File: src/rtl/i2c_defs.sv
// Shared I2C definitions: FSM state encodings and bus-level constants used by the
// target and controller blocks.
package i2c_defs;

    typedef logic [2:0] i2c_state_t;

    localparam i2c_state_t S_IDLE      = 3'd0;
    localparam i2c_state_t S_ADDR      = 3'd1;
    localparam i2c_state_t S_ADDR_ACK  = 3'd2;
    localparam i2c_state_t S_WRITE     = 3'd3;
    localparam i2c_state_t S_WRITE_ACK = 3'd4;
    localparam i2c_state_t S_READ      = 3'd5;
    localparam i2c_state_t S_READ_ACK  = 3'd6;
    localparam i2c_state_t S_IGNORE    = 3'd7;

    localparam logic ACK      = 1'b0;
    localparam logic NACK     = 1'b1;
    localparam logic RW_WRITE = 1'b0;
    localparam logic RW_READ  = 1'b1;

endpackage

File: src/rtl/i2c_target_if.sv
// Pad and register-port bundle of the I2C target; slave = target side, master = pads/regfile side.
interface i2c_target_if;
    logic       scl_in;
    logic       sda_in;
    logic       sda_oe;
    logic [7:0] reg_addr;
    logic [7:0] reg_wdata;
    logic       reg_we;
    logic       reg_re;
    logic [7:0] reg_rdata;

    modport master (
        output scl_in, sda_in, reg_rdata,
        input  sda_oe, reg_addr, reg_wdata, reg_we, reg_re
    );

    modport slave (
        input  scl_in, sda_in, reg_rdata,
        output sda_oe, reg_addr, reg_wdata, reg_we, reg_re
    );
endinterface

File: src/rtl/i2c_line_filter.sv
// Two-flop synchronizer followed by a level filter: a new level is taken only after
// FILTER_LEN consecutive synchronized samples agree; emits one-cycle edge strobes.
module i2c_line_filter #(
    parameter int unsigned FILTER_LEN = 4
) (
    input  logic clk,
    input  logic rst_n,
    input  logic i_line,
    output logic o_level,
    output logic o_rise,
    output logic o_fall
);
    localparam int unsigned CW = (FILTER_LEN > 1) ? $clog2(FILTER_LEN) : 1;
    localparam logic [CW-1:0] LAST = CW'(FILTER_LEN - 1);

    logic [1:0]    r_sync;
    logic [CW-1:0] r_cnt;
    logic          r_level;
    logic          r_rise;
    logic          r_fall;

    // Idle bus level is high, so everything resets to 1.
    always_ff @(posedge clk or negedge rst_n) begin
        if (!rst_n) begin
            r_sync  <= 2'b11;
            r_cnt   <= '0;
            r_level <= 1'b1;
            r_rise  <= 1'b0;
            r_fall  <= 1'b0;
        end else begin
            r_sync <= {r_sync[0], i_line};
            r_rise <= 1'b0;
            r_fall <= 1'b0;
            if (r_sync[1] == r_level) begin
                r_cnt <= '0;
            end else if (r_cnt == LAST) begin
                r_cnt   <= '0;
                r_level <= r_sync[1];
                r_rise  <= r_sync[1];
                r_fall  <= ~r_sync[1];
            end else begin
                r_cnt <= r_cnt + 1'b1;
            end
        end
    end

    assign o_level = r_level;
    assign o_rise  = r_rise;
    assign o_fall  = r_fall;
endmodule

File: src/rtl/i2c_target.sv
// I2C target answering TARGET_ADDR and mapping transfers onto an 8-bit register port.
// Open-drain only: SDA is pulled low or released, SCL is never stretched.
module i2c_target import i2c_defs::*; #(
    parameter logic [6:0]  TARGET_ADDR = 7'h52,
    parameter int unsigned FILTER_LEN  = 4
) (
    input  logic         clk,
    input  logic         rst_n,
    i2c_target_if.slave  bus,
    output logic         o_busy,
    output logic         o_selected
);
    logic w_scl, w_scl_rise, w_scl_fall;
    logic w_sda, w_sda_rise, w_sda_fall;
    logic w_start, w_stop;

    i2c_line_filter #(.FILTER_LEN(FILTER_LEN)) u_scl_filt (
        .clk(clk), .rst_n(rst_n), .i_line(bus.scl_in),
        .o_level(w_scl), .o_rise(w_scl_rise), .o_fall(w_scl_fall)
    );

    i2c_line_filter #(.FILTER_LEN(FILTER_LEN)) u_sda_filt (
        .clk(clk), .rst_n(rst_n), .i_line(bus.sda_in),
        .o_level(w_sda), .o_rise(w_sda_rise), .o_fall(w_sda_fall)
    );

    assign w_start = w_sda_fall & w_scl;
    assign w_stop  = w_sda_rise & w_scl;

    i2c_state_t r_state;
    logic [2:0] r_bit_ctr;
    logic [7:0] r_shift, r_tx, r_reg_addr, r_reg_wdata;
    logic       r_byte_done, r_first_byte, r_rw, r_ack, r_drive_load;
    logic       r_sda_oe, r_reg_we, r_reg_re, r_busy, r_selected;

    always_ff @(posedge clk or negedge rst_n) begin
        if (!rst_n) begin
            r_state      <= S_IDLE;
            r_bit_ctr    <= 3'd0;
            r_shift      <= 8'h00;
            r_tx         <= 8'h00;
            r_reg_addr   <= 8'h00;
            r_reg_wdata  <= 8'h00;
            r_byte_done  <= 1'b0;
            r_first_byte <= 1'b0;
            r_rw         <= RW_WRITE;
            r_ack        <= NACK;
            r_drive_load <= 1'b0;
            r_sda_oe     <= 1'b0;
            r_reg_we     <= 1'b0;
            r_reg_re     <= 1'b0;
            r_busy       <= 1'b0;
            r_selected   <= 1'b0;
        end else begin
            r_reg_we <= 1'b0;
            r_reg_re <= 1'b0;
            if (r_reg_we) r_reg_addr <= r_reg_addr + 8'd1;
            // reg_rdata is valid the cycle after reg_re; a re-read after a read ACK
            // also drives its MSB here since the triggering FALL has already passed.
            if (r_reg_re) begin
                if (r_drive_load) begin
                    r_sda_oe     <= ~bus.reg_rdata[7];
                    r_tx         <= {bus.reg_rdata[6:0], 1'b0};
                    r_bit_ctr    <= 3'd1;
                    r_drive_load <= 1'b0;
                end else begin
                    r_tx <= bus.reg_rdata;
                end
            end

            if (w_stop) begin
                r_state      <= S_IDLE;
                r_sda_oe     <= 1'b0;
                r_selected   <= 1'b0;
                r_busy       <= 1'b0;
                r_drive_load <= 1'b0;
            end else if (w_start) begin
                r_state      <= S_ADDR;
                r_sda_oe     <= 1'b0;
                r_selected   <= 1'b0;
                r_busy       <= 1'b1;
                r_bit_ctr    <= 3'd0;
                r_byte_done  <= 1'b0;
                r_drive_load <= 1'b0;
            end else if (w_scl_rise) begin
                case (r_state)
                    S_ADDR, S_WRITE: begin
                        r_shift   <= {r_shift[6:0], w_sda};
                        r_bit_ctr <= r_bit_ctr + 3'd1;
                        if (r_bit_ctr == 3'd7) r_byte_done <= 1'b1;
                    end
                    S_READ_ACK: r_ack <= w_sda;
                    default: ;
                endcase
            end else if (w_scl_fall) begin
                case (r_state)
                    S_ADDR: begin
                        if (r_byte_done) begin
                            r_byte_done <= 1'b0;
                            if (r_shift[7:1] == TARGET_ADDR) begin
                                r_sda_oe   <= 1'b1;
                                r_selected <= 1'b1;
                                r_rw       <= r_shift[0];
                                r_reg_re   <= (r_shift[0] == RW_READ);
                                r_state    <= S_ADDR_ACK;
                            end else begin
                                r_state <= S_IGNORE;
                            end
                        end
                    end
                    S_ADDR_ACK: begin
                        if (r_rw == RW_WRITE) begin
                            r_sda_oe     <= 1'b0;
                            r_first_byte <= 1'b1;
                            r_bit_ctr    <= 3'd0;
                            r_state      <= S_WRITE;
                        end else begin
                            r_sda_oe  <= ~r_tx[7];
                            r_tx      <= {r_tx[6:0], 1'b0};
                            r_bit_ctr <= 3'd1;
                            r_state   <= S_READ;
                        end
                    end
                    S_WRITE: begin
                        if (r_byte_done) begin
                            r_byte_done <= 1'b0;
                            r_sda_oe    <= 1'b1;
                            r_state     <= S_WRITE_ACK;
                            if (r_first_byte) begin
                                r_reg_addr   <= r_shift;
                                r_first_byte <= 1'b0;
                            end else begin
                                r_reg_wdata <= r_shift;
                                r_reg_we    <= 1'b1;
                            end
                        end
                    end
                    S_WRITE_ACK: begin
                        r_sda_oe <= 1'b0;
                        r_state  <= S_WRITE;
                    end
                    S_READ: begin
                        // bit_ctr wraps to 0 once all eight bits have been driven
                        if (r_bit_ctr == 3'd0) begin
                            r_sda_oe   <= 1'b0;
                            r_reg_addr <= r_reg_addr + 8'd1;
                            r_state    <= S_READ_ACK;
                        end else begin
                            r_sda_oe  <= ~r_tx[7];
                            r_tx      <= {r_tx[6:0], 1'b0};
                            r_bit_ctr <= r_bit_ctr + 3'd1;
                        end
                    end
                    S_READ_ACK: begin
                        if (r_ack == ACK) begin
                            r_reg_re     <= 1'b1;
                            r_drive_load <= 1'b1;
                            r_state      <= S_READ;
                        end else begin
                            r_state <= S_IGNORE;
                        end
                    end
                    default: ;
                endcase
            end
        end
    end

    assign bus.sda_oe    = r_sda_oe;
    assign bus.reg_addr  = r_reg_addr;
    assign bus.reg_wdata = r_reg_wdata;
    assign bus.reg_we    = r_reg_we;
    assign bus.reg_re    = r_reg_re;
    assign o_busy        = r_busy;
    assign o_selected    = r_selected;
endmodule

File: src/flat_wrapper.sv
// flat-port wrapper written by rule: the top's interface ports become plain ports
module i2c_target_flat import i2c_defs::*;
#(
    parameter logic [6:0]  TARGET_ADDR = 7'h52,
    parameter int unsigned FILTER_LEN  = 4
)
  (clk, rst_n, o_busy, o_selected, bus_scl_in, bus_sda_in, bus_reg_rdata, bus_sda_oe, bus_reg_addr, bus_reg_wdata, bus_reg_we, bus_reg_re);
  i2c_target_if bus_i ();
  input  logic clk;
  input  logic rst_n;
  output logic o_busy;
  output logic o_selected;
  input wire logic [$bits(bus_i.scl_in)-1:0] bus_scl_in;
  input wire logic [$bits(bus_i.sda_in)-1:0] bus_sda_in;
  input wire logic [$bits(bus_i.reg_rdata)-1:0] bus_reg_rdata;
  output wire logic [$bits(bus_i.sda_oe)-1:0] bus_sda_oe;
  output wire logic [$bits(bus_i.reg_addr)-1:0] bus_reg_addr;
  output wire logic [$bits(bus_i.reg_wdata)-1:0] bus_reg_wdata;
  output wire logic [$bits(bus_i.reg_we)-1:0] bus_reg_we;
  output wire logic [$bits(bus_i.reg_re)-1:0] bus_reg_re;
  assign bus_i.scl_in = bus_scl_in;
  assign bus_i.sda_in = bus_sda_in;
  assign bus_i.reg_rdata = bus_reg_rdata;
  assign bus_sda_oe = bus_i.sda_oe;
  assign bus_reg_addr = bus_i.reg_addr;
  assign bus_reg_wdata = bus_i.reg_wdata;
  assign bus_reg_we = bus_i.reg_we;
  assign bus_reg_re = bus_i.reg_re;
  i2c_target #(.TARGET_ADDR(TARGET_ADDR), .FILTER_LEN(FILTER_LEN)) u_core (.clk(clk), .rst_n(rst_n), .bus(bus_i), .o_busy(o_busy), .o_selected(o_selected));
endmodule
File: config.mk
export PLATFORM = ihp-sg13g2
export DESIGN_NAME = i2c_target_flat
export DESIGN_NICKNAME = d
export VERILOG_FILES = /design/src/rtl/i2c_defs.sv /design/src/rtl/i2c_target_if.sv /design/src/rtl/i2c_line_filter.sv /design/src/rtl/i2c_target.sv /design/src/flat_wrapper.sv
export SDC_FILE = /design/constraint.sdc
export NUM_CORES = 1
export LEC_CHECK = 0
export BUFFER_PORTS_ARGS = -buffer_cell sg13g2_buf_2
export CELL_PAD_IN_SITES_DETAIL_PLACEMENT = 0
export CELL_PAD_IN_SITES_GLOBAL_PLACEMENT = 1
export CORE_ASPECT_RATIO = 0.7
export CORE_UTILIZATION = 30
export DETAILED_ROUTE_END_ITERATION = 10
export GPL_TIMING_DRIVEN = 0
export HOLD_SLACK_MARGIN = 0.06
export PLACE_DENSITY = 0.53
export SKIP_CTS_REPAIR_TIMING = 1
export SLEW_MARGIN = 5
export SYNTH_ARGS = -nofsm -noshare
export SYNTH_HDL_FRONTEND = slang
export SYNTH_SLANG_ARGS = --single-unit
File: constraint.sdc
create_clock -name clk -period 1.35 [get_ports clk]
set_input_delay 0.27 -clock clk [delete_from_list [all_inputs] [get_ports clk]]
set_output_delay 0.27 -clock clk [all_outputs]
set_load 0.01 [all_outputs]
File: ihp-sg13g2_excerpts/config.mk
# Some lines of ihp-sg13g2/config.mk
# The design's config.mk overrides what is set with ?=.
export DONT_USE_CELLS += \
sg13g2_lgcp_1 \
sg13g2_sighold \
sg13g2_slgcp_1 \
sg13g2_dfrbp_2
export IO_PLACER_V ?= Metal2
export IO_PLACER_H ?= Metal3
export CORE_MARGIN ?= 17.5
export PLACE_DENSITY ?= 0.65
export MIN_ROUTING_LAYER    ?= Metal2
export MAX_ROUTING_LAYER    ?= Metal5
File: ihp-sg13g2_excerpts/tech.lef
# Some lines of ihp-sg13g2/lef/sg13g2_tech.lef
LAYER Metal2
  TYPE ROUTING ;
  DIRECTION VERTICAL ;
  PITCH 0.48 ;
  WIDTH 0.20 ;
END Metal2
LAYER Metal3
  TYPE ROUTING ;
  DIRECTION HORIZONTAL ;
  PITCH 0.42 ;
  WIDTH 0.20 ;
END Metal3
LAYER Metal4
  TYPE ROUTING ;
  DIRECTION VERTICAL ;
  PITCH 0.48 ;
  WIDTH 0.20 ;
END Metal4
LAYER Metal5
  TYPE ROUTING ;
  DIRECTION HORIZONTAL ;
  PITCH 0.42 ;
  WIDTH 0.20 ;
END Metal5
# Some lines of ihp-sg13g2/lef/sg13g2_stdcell.lef
SITE CoreSite
  CLASS CORE ;
  SIZE 0.48 BY 3.78 ;
END CoreSite
File: ihp-sg13g2_excerpts/setRC.tcl
# Some lines of ihp-sg13g2/setRC.tcl
# Resistance in kohm and capacitance in pF, per um of wire. Final timing uses extracted values instead.
set_layer_rc -layer Metal2 -resistance 2.53519E-03 -capacitance 1.69121E-04
set_layer_rc -layer Metal3 -resistance 1.54329E-03 -capacitance 1.82832E-04
set_layer_rc -layer Metal4 -resistance 6.31424E-04 -capacitance 1.66454E-04
set_layer_rc -layer Metal5 -resistance 6.84051E-04 -capacitance 8.57431E-05
set_wire_rc -signal -resistance 2.07259E-03 -capacitance 1.73072E-04
set_wire_rc -clock -resistance 2.48603E-03 -capacitance 1.44812E-04
File: ihp-sg13g2_excerpts/cells.lib
/* Excerpt of the cell library that the flow read, with its values unchanged. It holds, for a
   selection of cell families, the type with the most instances after synthesis (run 1). It also
   covers part of the worst setup path after layout (run 1). Delay tables are given for some arcs of
   that path. Further tables are examples, with their first few index points only. Everything else
   is left out. */
/* ihp-sg13g2/lib/sg13g2_stdcell_typ_1p20V_25C.lib */
library (sg13g2_stdcell_typ_1p20V_25C) {
  delay_model : table_lookup;
  capacitive_load_unit (1,pf);
  leakage_power_unit : "1pW";
  time_unit : "1ns";
  voltage_unit : "1V";
  nom_temperature : 25;
  nom_voltage : 1.2;
  operating_conditions (sg13g2_stdcell_typ_1p20V_25C) {
    process : 1;
    temperature : 25;
    voltage : 1.2;
  }
  lu_table_template (TIMING_DELAY_7x7ds1) {
    variable_1 : input_net_transition;
    variable_2 : total_output_net_capacitance;
  }
  power_lut_template (passive_POWER_7x1ds1) {
    variable_1 : input_transition_time;
  }
  cell (sg13g2_a21oi_1) {
    area : 9.072;
    cell_leakage_power : 114.477;
    pin (Y) {
      direction : "output";
      function : "!((A1*A2)+B1)";
    }
    pin (A1) {
      direction : "input";
      capacitance : 0.00301392;
    }
    pin (A2) {
      direction : "input";
      capacitance : 0.00304949;
    }
    pin (B1) {
      direction : "input";
      capacitance : 0.00287829;
    }
  }
  cell (sg13g2_buf_8) {
    area : 23.5872;
    pin (X) {
      direction : "output";
      function : "A";
      timing () {
        related_pin : "A";
        timing_sense : positive_unate;
        timing_type : combinational;
        cell_fall (TIMING_DELAY_7x7ds1) {
          index_1 ("0.0186, 0.0966, 0.174, 0.3294, 0.6408, 1.263, 2.5074");
          index_2 ("0.001, 0.1872, 0.312, 0.5184, 0.864, 1.44, 2.4");
          values ( \
            "0.0630408, 0.128584, 0.164302, 0.222447, 0.319423, 0.480942, 0.749679", \
            "0.100198, 0.166951, 0.202729, 0.260967, 0.357986, 0.519298, 0.787991", \
            "0.124937, 0.193854, 0.229647, 0.287936, 0.384826, 0.546217, 0.814808", \
            "0.160674, 0.234479, 0.270332, 0.328381, 0.425315, 0.58644, 0.855168", \
            "0.209615, 0.292884, 0.329405, 0.386781, 0.483137, 0.643491, 0.912004", \
            "0.270826, 0.368124, 0.405768, 0.465241, 0.5607, 0.720198, 0.98756", \
            "0.347584, 0.465706, 0.509064, 0.569767, 0.666411, 0.82741, 1.09411" \
          );
        }
      }
    }
    pin (A) {
      direction : "input";
      capacitance : 0.00856578;
    }
  }
  cell (sg13g2_dfrbpq_1) {
    area : 48.9888;
    cell_leakage_power : 510.516;
    pin (Q) {
      direction : "output";
      function : "IQ";
    }
    pin (CLK) {
      direction : "input";
      capacitance : 0.00276968;
      internal_power () {
        rise_power (passive_POWER_7x1ds1) {
          index_1 ("0.0186, 0.0966");
          values ( \
            "0.0110468, 0.0106605" \
          );
        }
      }
    }
    pin (D) {
      direction : "input";
      capacitance : 0.00141962;
    }
    pin (RESET_B) {
      direction : "input";
      capacitance : 0.00508666;
    }
    ff (IQ,IQN) {
      clear : "RESET_B'";
      clocked_on : "CLK";
      next_state : "D";
    }
  }
  cell (sg13g2_mux2_1) {
    area : 18.144;
    cell_leakage_power : 246.339;
    pin (X) {
      direction : "output";
      function : "(!S*A0)+(S*A1)";
    }
    pin (A0) {
      direction : "input";
      capacitance : 0.00278055;
    }
    pin (A1) {
      direction : "input";
      capacitance : 0.00288461;
    }
    pin (S) {
      direction : "input";
      capacitance : 0.00505031;
    }
  }
  cell (sg13g2_nand3b_1) {
    area : 12.7008;
    pin (Y) {
      direction : "output";
      function : "!(!A_N*B*C)";
      timing () {
        related_pin : "A_N";
        timing_sense : positive_unate;
        timing_type : combinational;
        cell_fall (TIMING_DELAY_7x7ds1) {
          index_1 ("0.0186, 0.0966, 0.174, 0.3294, 0.6408, 1.263, 2.5074");
          index_2 ("0.001, 0.0234, 0.039, 0.0648, 0.108, 0.18, 0.3");
          values ( \
            "0.0761481, 0.214057, 0.307378, 0.461502, 0.71923, 1.14883, 1.86472", \
            "0.107709, 0.245637, 0.339225, 0.493611, 0.751407, 1.18122, 1.89755", \
            "0.127132, 0.265134, 0.35891, 0.513288, 0.772956, 1.2013, 1.91731", \
            "0.155041, 0.292877, 0.386609, 0.541097, 0.799201, 1.22905, 1.94541", \
            "0.192686, 0.330485, 0.424028, 0.578499, 0.836764, 1.26663, 1.98261", \
            "0.239366, 0.381156, 0.473999, 0.627672, 0.88559, 1.31557, 2.03175", \
            "0.293573, 0.447047, 0.540555, 0.693723, 0.950757, 1.38022, 2.09688" \
          );
        }
      }
    }
    pin (A_N) {
      direction : "input";
      capacitance : 0.00222256;
    }
    pin (B) {
      direction : "input";
      capacitance : 0.00297309;
    }
    pin (C) {
      direction : "input";
      capacitance : 0.00298984;
    }
  }
  cell (sg13g2_nor2_1) {
    area : 7.2576;
    cell_leakage_power : 82.9235;
    pin (Y) {
      direction : "output";
      function : "!(A+B)";
    }
    pin (A) {
      direction : "input";
      capacitance : 0.00304068;
    }
    pin (B) {
      direction : "input";
      capacitance : 0.00291906;
    }
  }
  cell (sg13g2_nor4_2) {
    area : 21.7728;
    pin (Y) {
      direction : "output";
      function : "!(A+B+C+D)";
      timing () {
        related_pin : "C";
        timing_sense : negative_unate;
        timing_type : combinational;
        cell_rise (TIMING_DELAY_7x7ds1) {
          index_1 ("0.0186, 0.0966, 0.174, 0.3294, 0.6408, 1.263, 2.5074");
          index_2 ("0.001, 0.0468, 0.078, 0.1296, 0.216, 0.36, 0.6");
          values ( \
            "0.0914896, 0.366506, 0.550948, 0.855455, 1.36546, 2.2153, 3.6316", \
            "0.115165, 0.392629, 0.577629, 0.883228, 1.39341, 2.24354, 3.6603", \
            "0.13108, 0.416917, 0.602156, 0.908036, 1.41844, 2.26848, 3.6865", \
            "0.153907, 0.466131, 0.653109, 0.959166, 1.47017, 2.32141, 3.73868", \
            "0.184139, 0.555214, 0.753106, 1.06475, 1.57717, 2.42881, 3.84633", \
            "0.230443, 0.693614, 0.92144, 1.25852, 1.78741, 2.64101, 4.05772", \
            "0.308915, 0.898428, 1.17894, 1.57503, 2.16212, 3.05847, 4.48963" \
          );
        }
      }
    }
    pin (A) {
      direction : "input";
      capacitance : 0.00575888;
    }
    pin (B) {
      direction : "input";
      capacitance : 0.00571716;
    }
    pin (C) {
      direction : "input";
      capacitance : 0.00567206;
    }
    pin (D) {
      direction : "input";
      capacitance : 0.00553397;
    }
  }
  cell (sg13g2_o21ai_1) {
    area : 9.072;
    cell_leakage_power : 126.64;
    pin (Y) {
      direction : "output";
      function : "!((A1+A2)*B1)";
    }
    pin (A1) {
      direction : "input";
      capacitance : 0.00337155;
    }
    pin (A2) {
      direction : "input";
      capacitance : 0.0033406;
    }
    pin (B1) {
      direction : "input";
      capacitance : 0.00320963;
    }
  }
}
# Use of the excerpt's cells after synthesis (run 1)
[synth_cells_by_type] cell_type="dfrbpq_1" count=62 area_um2=3037.3
[synth_cells_by_type] cell_type="mux2_1" count=28 area_um2=508.0
[synth_cells_by_type] cell_type="o21ai_1" count=28 area_um2=254.0
[synth_cells_by_type] cell_type="a21oi_1" count=26 area_um2=235.9
[synth_cells_by_type] cell_type="nor2_1" count=26 area_um2=188.7
[synth_cells_by_type] cell_type="nand3b_1" count=2 area_um2=25.4
[synth_cells_by_type] cell_type="buf_8" count=1 area_um2=23.6
[synth_cells_by_type] cell_type="nor4_2" count=1 area_um2=21.8
[synth_cells_by_type] cell_type="types not in the excerpt (26)" count=173 area_um2=1690.7
[synth_cells_by_type] cell_type="total" count=347 area_um2=5985.4

# Worst setup path after layout (run 1), arc by arc
# Loads are pin plus wire capacitance. Wire resistance can move a delay away from a plain table lookup.
[layout_path_start] path_kind="flip-flop to flip-flop" launch_clk_at_ns=0.2945
[layout_arcs] cell_type="dfrbpq_2" pins="CLK to Q" edge_in_out="rise to fall" wire_delay_in_ns=0.0000 input_slew_ns=0.0266 output_load_pF=0.0124 cell_delay_ns=0.1861 t_out_ns=0.4806
[layout_arcs] cell_type="buf_8" pins="A to X" edge_in_out="fall to fall" wire_delay_in_ns=0.0001 input_slew_ns=0.0322 output_load_pF=0.0229 cell_delay_ns=0.0772 t_out_ns=0.5578
[layout_arcs] cell_type="buf_16" pins="A to X" edge_in_out="fall to fall" wire_delay_in_ns=0.0003 input_slew_ns=0.0242 output_load_pF=0.0259 cell_delay_ns=0.0702 t_out_ns=0.6284
[layout_arcs] cell_type="nand3b_1" pins="A_N to Y" edge_in_out="fall to fall" wire_delay_in_ns=0.0003 input_slew_ns=0.0209 output_load_pF=0.0180 cell_delay_ns=0.1816 t_out_ns=0.8102
[layout_arcs] cell_type="buf_2" pins="A to X" edge_in_out="fall to fall" wire_delay_in_ns=0.0005 input_slew_ns=0.1716 output_load_pF=0.0108 cell_delay_ns=0.1342 t_out_ns=0.9449
[layout_arcs] cell_type="nor4_2" pins="C to Y" edge_in_out="fall to rise" wire_delay_in_ns=0.0001 input_slew_ns=0.0344 output_load_pF=0.0037 cell_delay_ns=0.1124 t_out_ns=1.0574
[layout_arcs] cell_type="buf_2" pins="A to X" edge_in_out="rise to rise" wire_delay_in_ns=0.0000 input_slew_ns=0.1041 output_load_pF=0.0227 cell_delay_ns=0.1295 t_out_ns=1.1869
[layout_arcs] cell_type="buf_2" pins="A to X" edge_in_out="rise to rise" wire_delay_in_ns=0.0004 input_slew_ns=0.0580 output_load_pF=0.0128 cell_delay_ns=0.0932 t_out_ns=1.2804
[layout_arcs] cell_type="and2_1" pins="B to X" edge_in_out="rise to rise" wire_delay_in_ns=0.0002 input_slew_ns=0.0380 output_load_pF=0.0048 cell_delay_ns=0.0903 t_out_ns=1.3709
[layout_arcs] cell_type="o21ai_1" pins="A1 to Y" edge_in_out="rise to fall" wire_delay_in_ns=0.0000 input_slew_ns=0.0364 output_load_pF=0.0044 cell_delay_ns=0.0670 t_out_ns=1.4380
[layout_arcs] cell_type="o21ai_1" pins="A2 to Y" edge_in_out="fall to rise" wire_delay_in_ns=0.0000 input_slew_ns=0.0483 output_load_pF=0.0023 cell_delay_ns=0.0792 t_out_ns=1.5172
[layout_capture] arrival_ns=1.5172 t_required_ns=1.5121 path_slack_ns=-0.0051

==> results.md, run 1 <==
* Clk sink count at 62
* Drt drc at 0
* First-pass GRT wire length at 19.5 mm
* Number of synthesized register bits at 62
* Yosys warns at 1
* Max-fanout violation count at 1
* Die area at 31200 um2
* Die H at 153 um
* Final core utilization at 0.395
* Largest family of logic cells by synthesized area: simple AND/OR/NAND/NOR gates
* 1st-pass router iterations at 4
* CTS H-tree lvls at 4
* Gr ovfl total at 0
* ANT cells at 0
* Final Net Count at 457
* Core Box Area at 19100 um2
* Simple-gate share of the synthesized area at 0.209
* Crit share post-route at 1.00
* Num ports at 33
* Violations in the final reports: fanout limit, setup timing
* Slew Limit Headroom at 0.865
* Maximum clock rate at 0.738 GHz
* Required time of the worst setup path at 1.51 ns
* Library cells used by synthesis at 34
* Max-slew violations at 0
* Power per cell area at 765 nW/um2
* Final setup viols at 2
* Arrival time worst endpoint at approximately 1.5 ns
* Max cap viols at 0
* Final ANT Viol Nets at 0
* Post-Synthesis Cells at 347
* RSZ-0062 raised after global routing: true
* Min cycle time layout at ~1.4 ns
* Critical Path End Type: flop
* Syn Nets at 359
* XOR/XNOR share of the synthesized area at 0.0340
* Ys flop type: dfrbpq_1
* All-Layer GR Usage at 0.0565
* Syn Area/Cell at 17.2 um2
* Die width at 204 um
* Setup TNS at -0.00932 ns
* Synth cell count leaders: 62 x dfrbpq_1, 28 x mux2_1, 28 x o21ai_1
* Largest area contributor in the netlist: dfrbpq_1
* Tapcells at 0
* Largest net degree at the start of global routing at 17
* Nature of the critical path startpoint: flop
* Synth top area cells: dfrbpq_1 51%, mux2_1 8.5%, o21ai_1 4.2%
* DR vias at 2759
* Clock Skew at ~0.0080 ns
* Vias per inst at 6.20
* Hold Path Class: reg2reg
* Share of layout cells above drive strength 1 at 0.200
* Worst VDD drop at 11.7 mV
* Routed wire length at 12.6 mm
* Clock slew at reported path FFs at 0.03 ns
* GPL Wtd Cong at 0.461
* Synth Cell Area at 5990 um2
* Initial antenna violation count at 0
* Vias in the first global route at 3024
* Total power at 5.78 mW
* Area added between synthesis and finish at 26.2%
* Initial DRC count at 74
* Post-synth top area share at 0.507
* Worst-Margin Slew at 0.340 ns
* Area after DPL at 6470 um2
* TritonCTS clock tree: done
* Clock Tree Buf Depth at 2
* Top-count cell post-synth: dfrbpq_1
* Setup CP Type: reg2reg
* Reg2reg setup slack at -0.005 ns
* Starting density of the core at 0.313
* DPL Wire Length at 9.47 mm
* Final instance area at 7550 um2
* CP Max Fanout at 7
* CTS Root Cell: buf_8
* Average wire per cell in the routed design at 28.4 um
* Row count at 30
* TritonCTS Buffers at 17
* Status: finished, violations left
* Clk Latency, worst-skew pair at 0.30 ns
* Fin. Hold Viols at 0
* Proportion of synthesized area in mux cells at 0.0849
* Final worst slack at -0.00508 ns
* Post-synthesis compound-gate area fraction at 0.124
* Port Buffers at 32
* Static leakage at 765 nW
* Post-synthesis sequential area ratio at 0.507
-- worst max-delay path: stages (launching register included) --
cell and delay, ns:
dfrbpq_2 0.19, buf_8 0.08, buf_16 0.07, nand3b_1 0.18, buf_2 0.13, nor4_2 0.11, buf_2 0.13, buf_2 0.09
and2_1 0.09, o21ai_1 0.07, o21ai_1 0.08
-- power by group --
| part | internal (mW) | total (mW) | switching (mW) |
|---|---|---|---|
| logic | 0.234 | 0.521 | 0.287 |
| registers | 2.69 | 2.79 | 0.0946 |
| clock network | 1.77 | 2.47 | 0.691 |
| total | 4.70 | 5.78 | 1.07 |
-- cell families after synthesis --
group / after synthesis
AND/OR/NAND/NOR: 136
buffers and inverters: 33
AO/OA/AOI/OAI: 74
XOR/XNOR: 14
flip-flops: 62
multiplexers: 28
-- sequential cells by signal, indices dropped and copies added, names as in the netlist, 2 cells and up --
signal                    cells
u_core.u_scl_filt.r_sync      2
u_core.r_bit_ctr              3
u_core.bus.reg_addr           8
u_core.r_state                3
u_core.u_sda_filt.r_sync      2
u_core.bus.reg_wdata          8
u_core.r_tx                   8
u_core.u_scl_filt.r_cnt       2
u_core.r_shift                8
u_core.u_sda_filt.r_cnt       2
-- placed cells by master, fill, tap and decap left out, types with 5 or more instances in the layout --
master / n
dfrbpq_1: 59
buf_2: 43
buf_1: 41
mux2_1: 28
o21ai_1: 28
a21oi_1: 25
nor2_1: 24
inv_1: 18
nand2_1: 18
buf_16: 17
nor2b_1: 12
nand2b_1: 12
xnor2_1: 11
or2_1: 10
nor3_1: 10
nand3_1: 9
a22oi_1: 9
and2_1: 7
buf_4: 5
nand4_1: 5
a221oi_1: 5
-- area by class of cell --
class	instances	area, um2
fillers	1209	11600
repair buffers	80	746
flip-flops and latches	62	3040
clock inverters	2	10.9
multi-input cells	252	2750
clock buffers	17	749
inverters	17	94.3
plain buffers	15	163
-- metal layers --
layer / GRT usage / wire, um / up-vias
Metal5: 0 / 0 / -
Metal4: 0 / 62 / 0
Metal3: 0.110 / 6670 / 13
Metal2: 0.116 / 5900 / 1283
Metal1: - / - / 1463
-- per-stage QoR --
stage	hold WS (ns)	instances	setup WS, ns
finish	0.192	445	-0.00508
global route	0.194	445	-0.105
CTS	0.0614	425	-0.298
detailed placement	0.186	406	-0.281
global placement	0.186	379	-0.0931
floorplan	0.184	347	0.192
-- path summary, 6_finish.rpt --
kind	endpoint	depth (start not counted)	start
max in group asynchronous	u_core.u_sda_filt.r_cnt[1]	4	rst_n
hold reg to reg	u_core.u_scl_filt.r_sync[1]	0	u_core.u_scl_filt.r_sync[0]
setup reg to reg	u_core.bus.reg_addr[7]	10	u_core.r_state[1]
hold / removal	u_core.u_scl_filt.r_sync[1]	0	u_core.u_scl_filt.r_sync[0]
min in group asynchronous	u_core.u_scl_filt.r_sync[1]	2	rst_n
setup / recovery	u_core.bus.reg_addr[7]	10	u_core.r_state[1]
(Power assumes the default switching activity.)
==> inputs of run 2 (changes only) <==
==> constraint.sdc (replaced) <==
create_clock -name clk -period 1.35 [get_ports clk]
set_input_delay 0 -clock clk [delete_from_list [all_inputs] [get_ports clk]]
set_output_delay 0 -clock clk [all_outputs]
set_load 0.01 [all_outputs]
==> run 2 against run 1 <==
  * The flow still finishes with violations (fanout limit, setup timing)
  * Clock-buffer cell count is the same
  * Global-route usage is the same
  * Highest routed layer unchanged
  * First-iteration DRC count shrank 16%
  * Worst hold slack lost 0.090 ns
  * Sequential power is essentially flat
  * Combinational power grew 2%
  * Die area is the same
  * Worst setup slack lost 0.0036 ns
  * Via count grew 1.1%
  * Sequential share of layout area shrank 0.68 points
  * Largest cell class unchanged
  * Core utilization grew 0.68 points
==> results.md, run 2 (synthesis results as in run 1) <==
* Share of layout cells above drive strength 1 at 0.196 (was 0.200)
* Initial antenna violation count at 0 (unchanged)
* Maximum clock rate at 0.736 GHz (was 0.738 GHz)
* TritonCTS Buffers at 17 (unchanged)
* CTS H-tree lvls at 4 (unchanged)
* GRT Metal3 Usage at 0.110 (unchanged)
* Setup CP Type: reg2reg (unchanged)
* Worst VDD drop at 11.6 mV (was 11.7 mV)
* Die area at 31200 um2 (unchanged)
* DR vias at 2789 (was 2759)
* 1st-pass router iterations at 4 (unchanged)
* Tapcells at 0 (unchanged)
* Arrival time worst endpoint at 1.52 ns (about the same)
* Area added between synthesis and finish at 28.4% (was 26.2%)
* Metal2 Use GR at 0.116 (unchanged)
* Grt Metal4 use at 0 (unchanged)
* Clock slew at reported path FFs at 0.03 ns (about the same)
* First-pass GRT wire length at 19.5 mm (unchanged)
* Drt drc at 0 (unchanged)
* Fin. Hold Viols at 0 (unchanged)
* Final worst slack at -0.00871 ns (was -0.00508 ns)
* TritonCTS clock tree: done (unchanged)
* Placed cell count at 406 (unchanged)
* Clk Latency, worst-skew pair at 0.30 ns (about the same)
* Die H at 153 um (unchanged)
* Critical Path End Type: flop (unchanged)
* Final ANT Viol Nets at 0 (unchanged)
* Final setup viols at 2 (unchanged)
* Static leakage at 760 nW (was 765 nW)
* Violations in the final reports: fanout limit, setup timing (unchanged)
* Reg2reg setup slack at -0.009 ns (was -0.005 ns)
* Min cycle time layout at 1.36 ns (about the same)
* Average wire per cell in the routed design at 28.0 um (was 28.4 um)
* Max cap viols at 0 (unchanged)
* Clock Skew at 0.00871 ns (was 0.00799 ns)
* Final Net Count at 465 (was 457)
* ANT cells at 0 (unchanged)
* CTS Root Cell: buf_8 (unchanged)
* All-Layer GR Usage at 0.0565 (unchanged)
* Max-slew violations at 0 (unchanged)
* Slew Limit Headroom at 0.865 (about the same)
* Hold Path Class: in2reg (was reg2reg)
* Final core utilization at 0.402 (was 0.395)
* Core Box Area at 19100 um2 (unchanged)
* Most frequent cells in the layout: 59 x dfrbpq_1, 43 x buf_2, 41 x buf_1 (unchanged)
* Status: finished, violations left (unchanged)
* Die width at 204 um (unchanged)
* Clk sink count at 62 (unchanged)
* Gr ovfl total at 0 (unchanged)
* Area of the multi-input gates at 2750 um2 (unchanged)
* Worst-Margin Slew at 0.340 ns (about the same)
* Required time of the worst setup path at 1.51 ns (about the same)
* Nature of the critical path startpoint: flop (unchanged)
* Power per cell area at 754 nW/um2 (was 765 nW/um2)
* Max-fanout violation count at 1 (unchanged)
* FF/Latch Area at 3040 um2 (unchanged)
* Num ports at 33 (unchanged)
* Vias per inst at 6.16 (was 6.20)
* Layout Cells excl Fill at 453 (was 445)
* Initial DRC count at 62 (was 74)
* Clock Tree Buf Depth at 2 (unchanged)
* DPL Wire Length at 9.47 mm (unchanged)
* Row count at 30 (unchanged)
* Crit share post-route at 1.01 (was 1.00)
* GRT busiest layer: Metal2 (unchanged)
* GPL Wtd Cong at 0.461 (unchanged)
* Largest net degree at the start of global routing at 17 (unchanged)
* Starting density of the core at 0.313 (unchanged)
* Port Buffers at 32 (unchanged)
* Final hold slack at 0.102 ns (was 0.192 ns)
* Vias in the first global route at 3024 (unchanged)
* RSZ-0062 raised after global routing: true (unchanged)
* # fillers at 1198 (was 1209)
* Routed wire length at 12.7 mm (was 12.6 mm)
* Total power at 5.79 mW (was 5.78 mW)
* CP Max Fanout at 7 (unchanged)
* Most common cell after layout, fill and taps aside: dfrbpq_1 (unchanged)
==> run 2: power by group <==
part	switching (mW)	total [mW]	internal, mW
registers	0.0954	2.79	2.69
clock network	0.693	2.47	1.77
logic	0.288	0.534	0.246
total	1.08	5.79	4.71
==> run 2: through the flow <==
| step | area (um2) | TNS [ns] | setup slack (ns) |
|---|---|---|---|
| floorplan | 5990 | 0 | 0.192 |
| global placement | 6280 | -0.948 | -0.0931 |
| detailed placement | 6470 | -4.78 | -0.281 |
| CTS | 7230 | -5.29 | -0.298 |
| global route | 7680 | -0.307 | -0.105 |
| finish | 7680 | -0.0161 | -0.00871 |
==> run 2: worst paths after layout <==
check                                             from                           to  depth (start not counted)
max                                  u_core.r_state[1]       u_core.bus.reg_addr[7]                         10
min                                   bus_reg_rdata[7]               u_core.r_tx[7]                          5
max reg2reg                          u_core.r_state[1]       u_core.bus.reg_addr[7]                         10
min reg2reg                u_core.u_scl_filt.r_sync[0]  u_core.u_scl_filt.r_sync[1]                          0
max in group asynchronous                        rst_n   u_core.u_sda_filt.r_cnt[1]                          5
min in group asynchronous                        rst_n  u_core.u_scl_filt.r_sync[1]                          3
==> run 2: metal layers <==
layer | wire, um | part of all wire
Metal2 | 5920 | 0.47
Metal3 | 6680 | 0.53
Metal4 | 89 | 0.0070
Metal5 | 0 | 0
==> run 2: worst max-delay path, stage by stage (launching register included) <==
cell,delay [ns]
dfrbpq_2,0.19
buf_8,0.08
buf_16,0.07
nand3b_1,0.18
buf_2,0.14
nor4_2,0.11
buf_2,0.13
buf_2,0.09
and2_1,0.09
o21ai_1,0.07
o21ai_1,0.08
==> run 2: area by class of cell <==
type                       count  share of cell area
sequential                    62               0.396
buffer                        15              0.0213
timing repair buffer          88               0.114
clock buffer                  17              0.0975
inverter                      17              0.0123
clock inverter                 2             0.00142
multi-input combinational    252               0.357
==> inputs of run 3 (changes only) <==
--- a/config.mk
+++ b/config.mk
@@ -14,8 +14,11 @@
 export GPL_TIMING_DRIVEN = 0
 export HOLD_SLACK_MARGIN = 0.06
 export PLACE_DENSITY = 0.53
+export RECOVER_POWER = 50
 export SKIP_CTS_REPAIR_TIMING = 1
+export SKIP_LAST_GASP = 1
 export SLEW_MARGIN = 5
 export SYNTH_ARGS = -nofsm -noshare
 export SYNTH_HDL_FRONTEND = slang
+export SYNTH_HIERARCHICAL = 1
 export SYNTH_SLANG_ARGS = --single-unit
==> run 3 against run 2 <==
  * The flow finishes with violations (fanout limit)
  * Synthesized cell count fell by 5.2%
  * Via count is 4.6% lower
  * Sequential share of layout area rose by 1.3 points
  * Clock power about the same
  * Largest cell class unchanged
  * Design area is 3.4% lower
  * Clock skew increased by 0.0012 ns
  * Combinational power fell by 19%
==> results.md, run 3 <==
* Arrival time worst endpoint at 1.50 ns (was 1.52 ns)
* First-pass GRT wire length at 18.3 mm (was 19.5 mm)
* Initial antenna violation count at 0 (unchanged)
* Post-synthesis sequential area ratio at 0.523 (was 0.507)
* Required time of the worst setup path at 1.52 ns (was 1.51 ns)
* CP Cell Sequence: inv_1 > buf_8 > o21ai_1 > buf_4 > and2_2 > and2_2 > nand3b_1 > buf_4 > buf_16 > mux2_1 (was buf_8 > buf_16 > nand3b_1 > buf_2 > nor4_2 > buf_2 > buf_2 > and2_1 > o21ai_1 > o21ai_1)
* Final setup viols at 0 (was 2)
* Post-Synthesis Cells at 329 (was 347)
* Final worst slack at 0.0176 ns (was -0.00871 ns)
* Max-slew violations at 0 (unchanged)
* Power per cell area at 759 nW/um2 (was 754 nW/um2)
* Most common cell after layout, fill and taps aside: buf_1 (was dfrbpq_1)
* Nature of the critical path startpoint: flop (unchanged)
* Reg2Reg Depth at 10 (unchanged)
* Min cycle time layout at 1.33 ns (was 1.36 ns)
* Core Box Area at 18800 um2 (was 19100 um2)
* CTS H-tree lvls at 4 (unchanged)
* ANT cells at 0 (unchanged)
* Synth Cell Area at 5810 um2 (was 5990 um2)
* Yosys warns at 6 (was 1)
* Tapcells at 0 (unchanged)
* Clk sink count at 62 (unchanged)
* Die area at 30500 um2 (was 31200 um2)
* Syn Nets at 341 (was 359)
* Largest area contributor in the netlist: dfrbpq_1 (unchanged)
* Most frequent cells in the layout: 65 x buf_1, 61 x dfrbpq_1, 26 x a21oi_1 (was 59 x dfrbpq_1, 43 x buf_2, 41 x buf_1)
* Die H at 151 um (was 153 um)
* Largest net degree at the start of global routing at 17 (unchanged)
* Post-synth top area share at 0.523 (was 0.507)
* Area added between synthesis and finish at 27.9% (was 28.4%)
* Slew Limit Headroom at 0.888 (was 0.865)
* Setup Slack @ Placement at -0.383 ns (was -0.281 ns)
* Clock Tree Buf Depth at 2 (unchanged)
* Max-fanout violation count at 1 (unchanged)
* TritonCTS clock tree: done (unchanged)
* Violations in the final reports: fanout limit (was fanout limit, setup timing)
* Vias in the first global route at 2833 (was 3024)
* Worst path depth at 10 (unchanged)
* Top-count cell post-synth: dfrbpq_1 (unchanged)
* Hold Crit Depth at 4 (was 5)
* Routed wire length at 11.7 mm (was 12.7 mm)
* Average wire per cell in the routed design at 26.9 um (was 28.0 um)
* Ys flop type: dfrbpq_1 (unchanged)
* Vias per inst at 6.13 (was 6.16)
* Critical Path End Type: flop (unchanged)
* Worst path top cell family by delay: buffers and inverters (unchanged)
* GPL Wtd Cong at 0.462 (was 0.461)
* Final Net Count at 446 (was 465)
* Final hold slack at 0.0511 ns (was 0.102 ns)
* Synth cell count leaders: 62 x dfrbpq_1, 26 x a21oi_1, 25 x mux2_1, 25 x o21ai_1 (was 62 x dfrbpq_1, 28 x mux2_1, 28 x o21ai_1)
* Critical path's largest stage delay at 0.20 ns (was 0.19 ns)
* All-Layer GR Usage at 0.0539 (was 0.0565)
* Clk Latency, worst-skew pair at 0.30 ns (about the same)
* Synth top area cells: dfrbpq_1 52%, mux2_1 7.8%, a21oi_1 4.1% (was dfrbpq_1 51%, mux2_1 8.5%, o21ai_1 4.2%)
* Die width at 201 um (was 204 um)
* Setup CP Type: reg2reg (unchanged)
* Max cap viols at 0 (unchanged)
* Status: finished, violations left (unchanged)
* Drt drc at 0 (unchanged)
* 1st-pass router iterations at 4 (unchanged)
* Share of layout cells above drive strength 1 at 0.134 (was 0.196)
* Number of synthesized register bits at 62 (unchanged)
* WP buf/inv at 5 (unchanged)
* Initial DRC count at 92 (was 62)
* TritonCTS Buffers at 17 (unchanged)
* Worst-Margin Slew at 0.280 ns (was 0.340 ns)
* Num ports at 33 (unchanged)
* CP Max Fanout at 8 (was 7)
* Fin. Hold Viols at 0 (unchanged)
* Syn Area/Cell at 17.7 um2 (was 17.2 um2)
* DR vias at 2660 (was 2789)
* Gr ovfl total at 0 (unchanged)
* CTS Root Cell: buf_8 (unchanged)
* Maximum clock rate at 0.751 GHz (was 0.736 GHz)
* Final ANT Viol Nets at 0 (unchanged)
* Port Buffers at 32 (unchanged)
* Clock Skew at 0.00991 ns (was 0.00871 ns)
* Hold Path Class: in2reg (unchanged)
* DPL Wire Length at 8.70 mm (was 9.47 mm)
* RSZ-0062 raised after global routing: true (unchanged)
* Clock slew at reported path FFs at 0.03 ns (about the same)
* Worst path slowest cell: dfrbpq_2 (unchanged)
* Row count at 30 (unchanged)
* Crit share post-route at 0.987 (was 1.01)
* Static leakage at 760 nW (about the same)
* Library cells used by synthesis at 29 (was 34)
* Worst VDD drop at 19.1 mV (was 11.6 mV)
* Starting density of the core at 0.309 (was 0.313)
[run 3: changes by cell type after synthesis, sizes merged, moves of 3 or more]
cell and change:
nand2 +4, nor2b +3, or2 -11, or3 -3, a22oi +3, nor2 -5
mux2 -3, nand3b +4, o21ai -3
[run 3: worst register-to-register path, stage delays in order, from the launching register on]
cell      delay [ns]
dfrbpq_2        0.20
inv_1           0.08
buf_8           0.09
o21ai_1         0.04
buf_4           0.13
and2_2          0.13
and2_2          0.12
nand3b_1        0.09
buf_4           0.11
buf_16          0.08
mux2_1          0.13
[run 3: area by class of cell]
type                       count  area, um2
sequential                    62       3040
clock buffer                  17        749
fill                        1166      11400
inverter                      19        103
multi-input combinational    234       2530
clock inverter                 2       10.9
timing repair buffer          87        838
buffer                        13        158
[run 3: cells by family after synthesis]
logic type	after synthesis	synth area share
multiplexers	25	0.0781
AO/OA/AOI/OAI	73	0.126
flip-flops	62	0.523
XOR/XNOR	15	0.0375
AND/OR/NAND/NOR	121	0.189
buffers and inverters	33	0.0466
[run 3: through the flow]
| stage | cells | setup TNS (ns) | area (um2) | utilization | power (mW) |
|---|---|---|---|---|---|
| finish | 434 | 0 | 7430 | 0.395 | 5.64 |
| global route | 434 | -0.366 | 7430 | 0.395 | 5.84 |
| CTS | 404 | -6.47 | 7030 | 0.374 | 5.64 |
| detailed placement | 385 | -6.13 | 6270 | 0.334 | 3.18 |
| global placement | 361 | -0.569 | 6100 | 0.325 | 3.16 |
| floorplan | 329 | 0 | 5810 | - | 3.02 |
[run 3: worst paths after layout]
kind,start,endpoint,slack (ns)
setup / recovery,u_core/u_scl_filt/o_level,u_core/bus.reg_wdata[2],0.02
hold / removal,bus_reg_rdata[4],u_core/r_tx[5],0.05
setup reg to reg,u_core/u_scl_filt/o_level,u_core/bus.reg_wdata[2],0.02
hold reg to reg,u_core/u_sda_filt/r_sync[0],u_core/u_sda_filt/r_sync[1],0.19
max in group asynchronous,rst_n,u_core/r_shift[0],0.39
min in group asynchronous,rst_n,u_core/r_shift[7],0.40
[run 3: power breakdown]
| part | total (mW) | internal, mW | switching [mW] |
|---|---|---|---|
| Combinational | 0.433 | 0.206 | 0.227 |
| Clock | 2.44 | 1.77 | 0.666 |
| Sequential | 2.77 | 2.68 | 0.0824 |
| Total | 5.64 | 4.66 | 0.975 |
[run 3: per-layer routing]
metal | wire (um) | share of wire | up-vias | track usage
Metal1 | - | - | 1408 | -
Metal2 | 5260 | 0.45 | 1236 | 0.105
Metal3 | 6370 | 0.55 | 16 | 0.109
Metal4 | 49 | 0.0042 | 0 | 0
Metal5 | 0 | 0 | - | 0
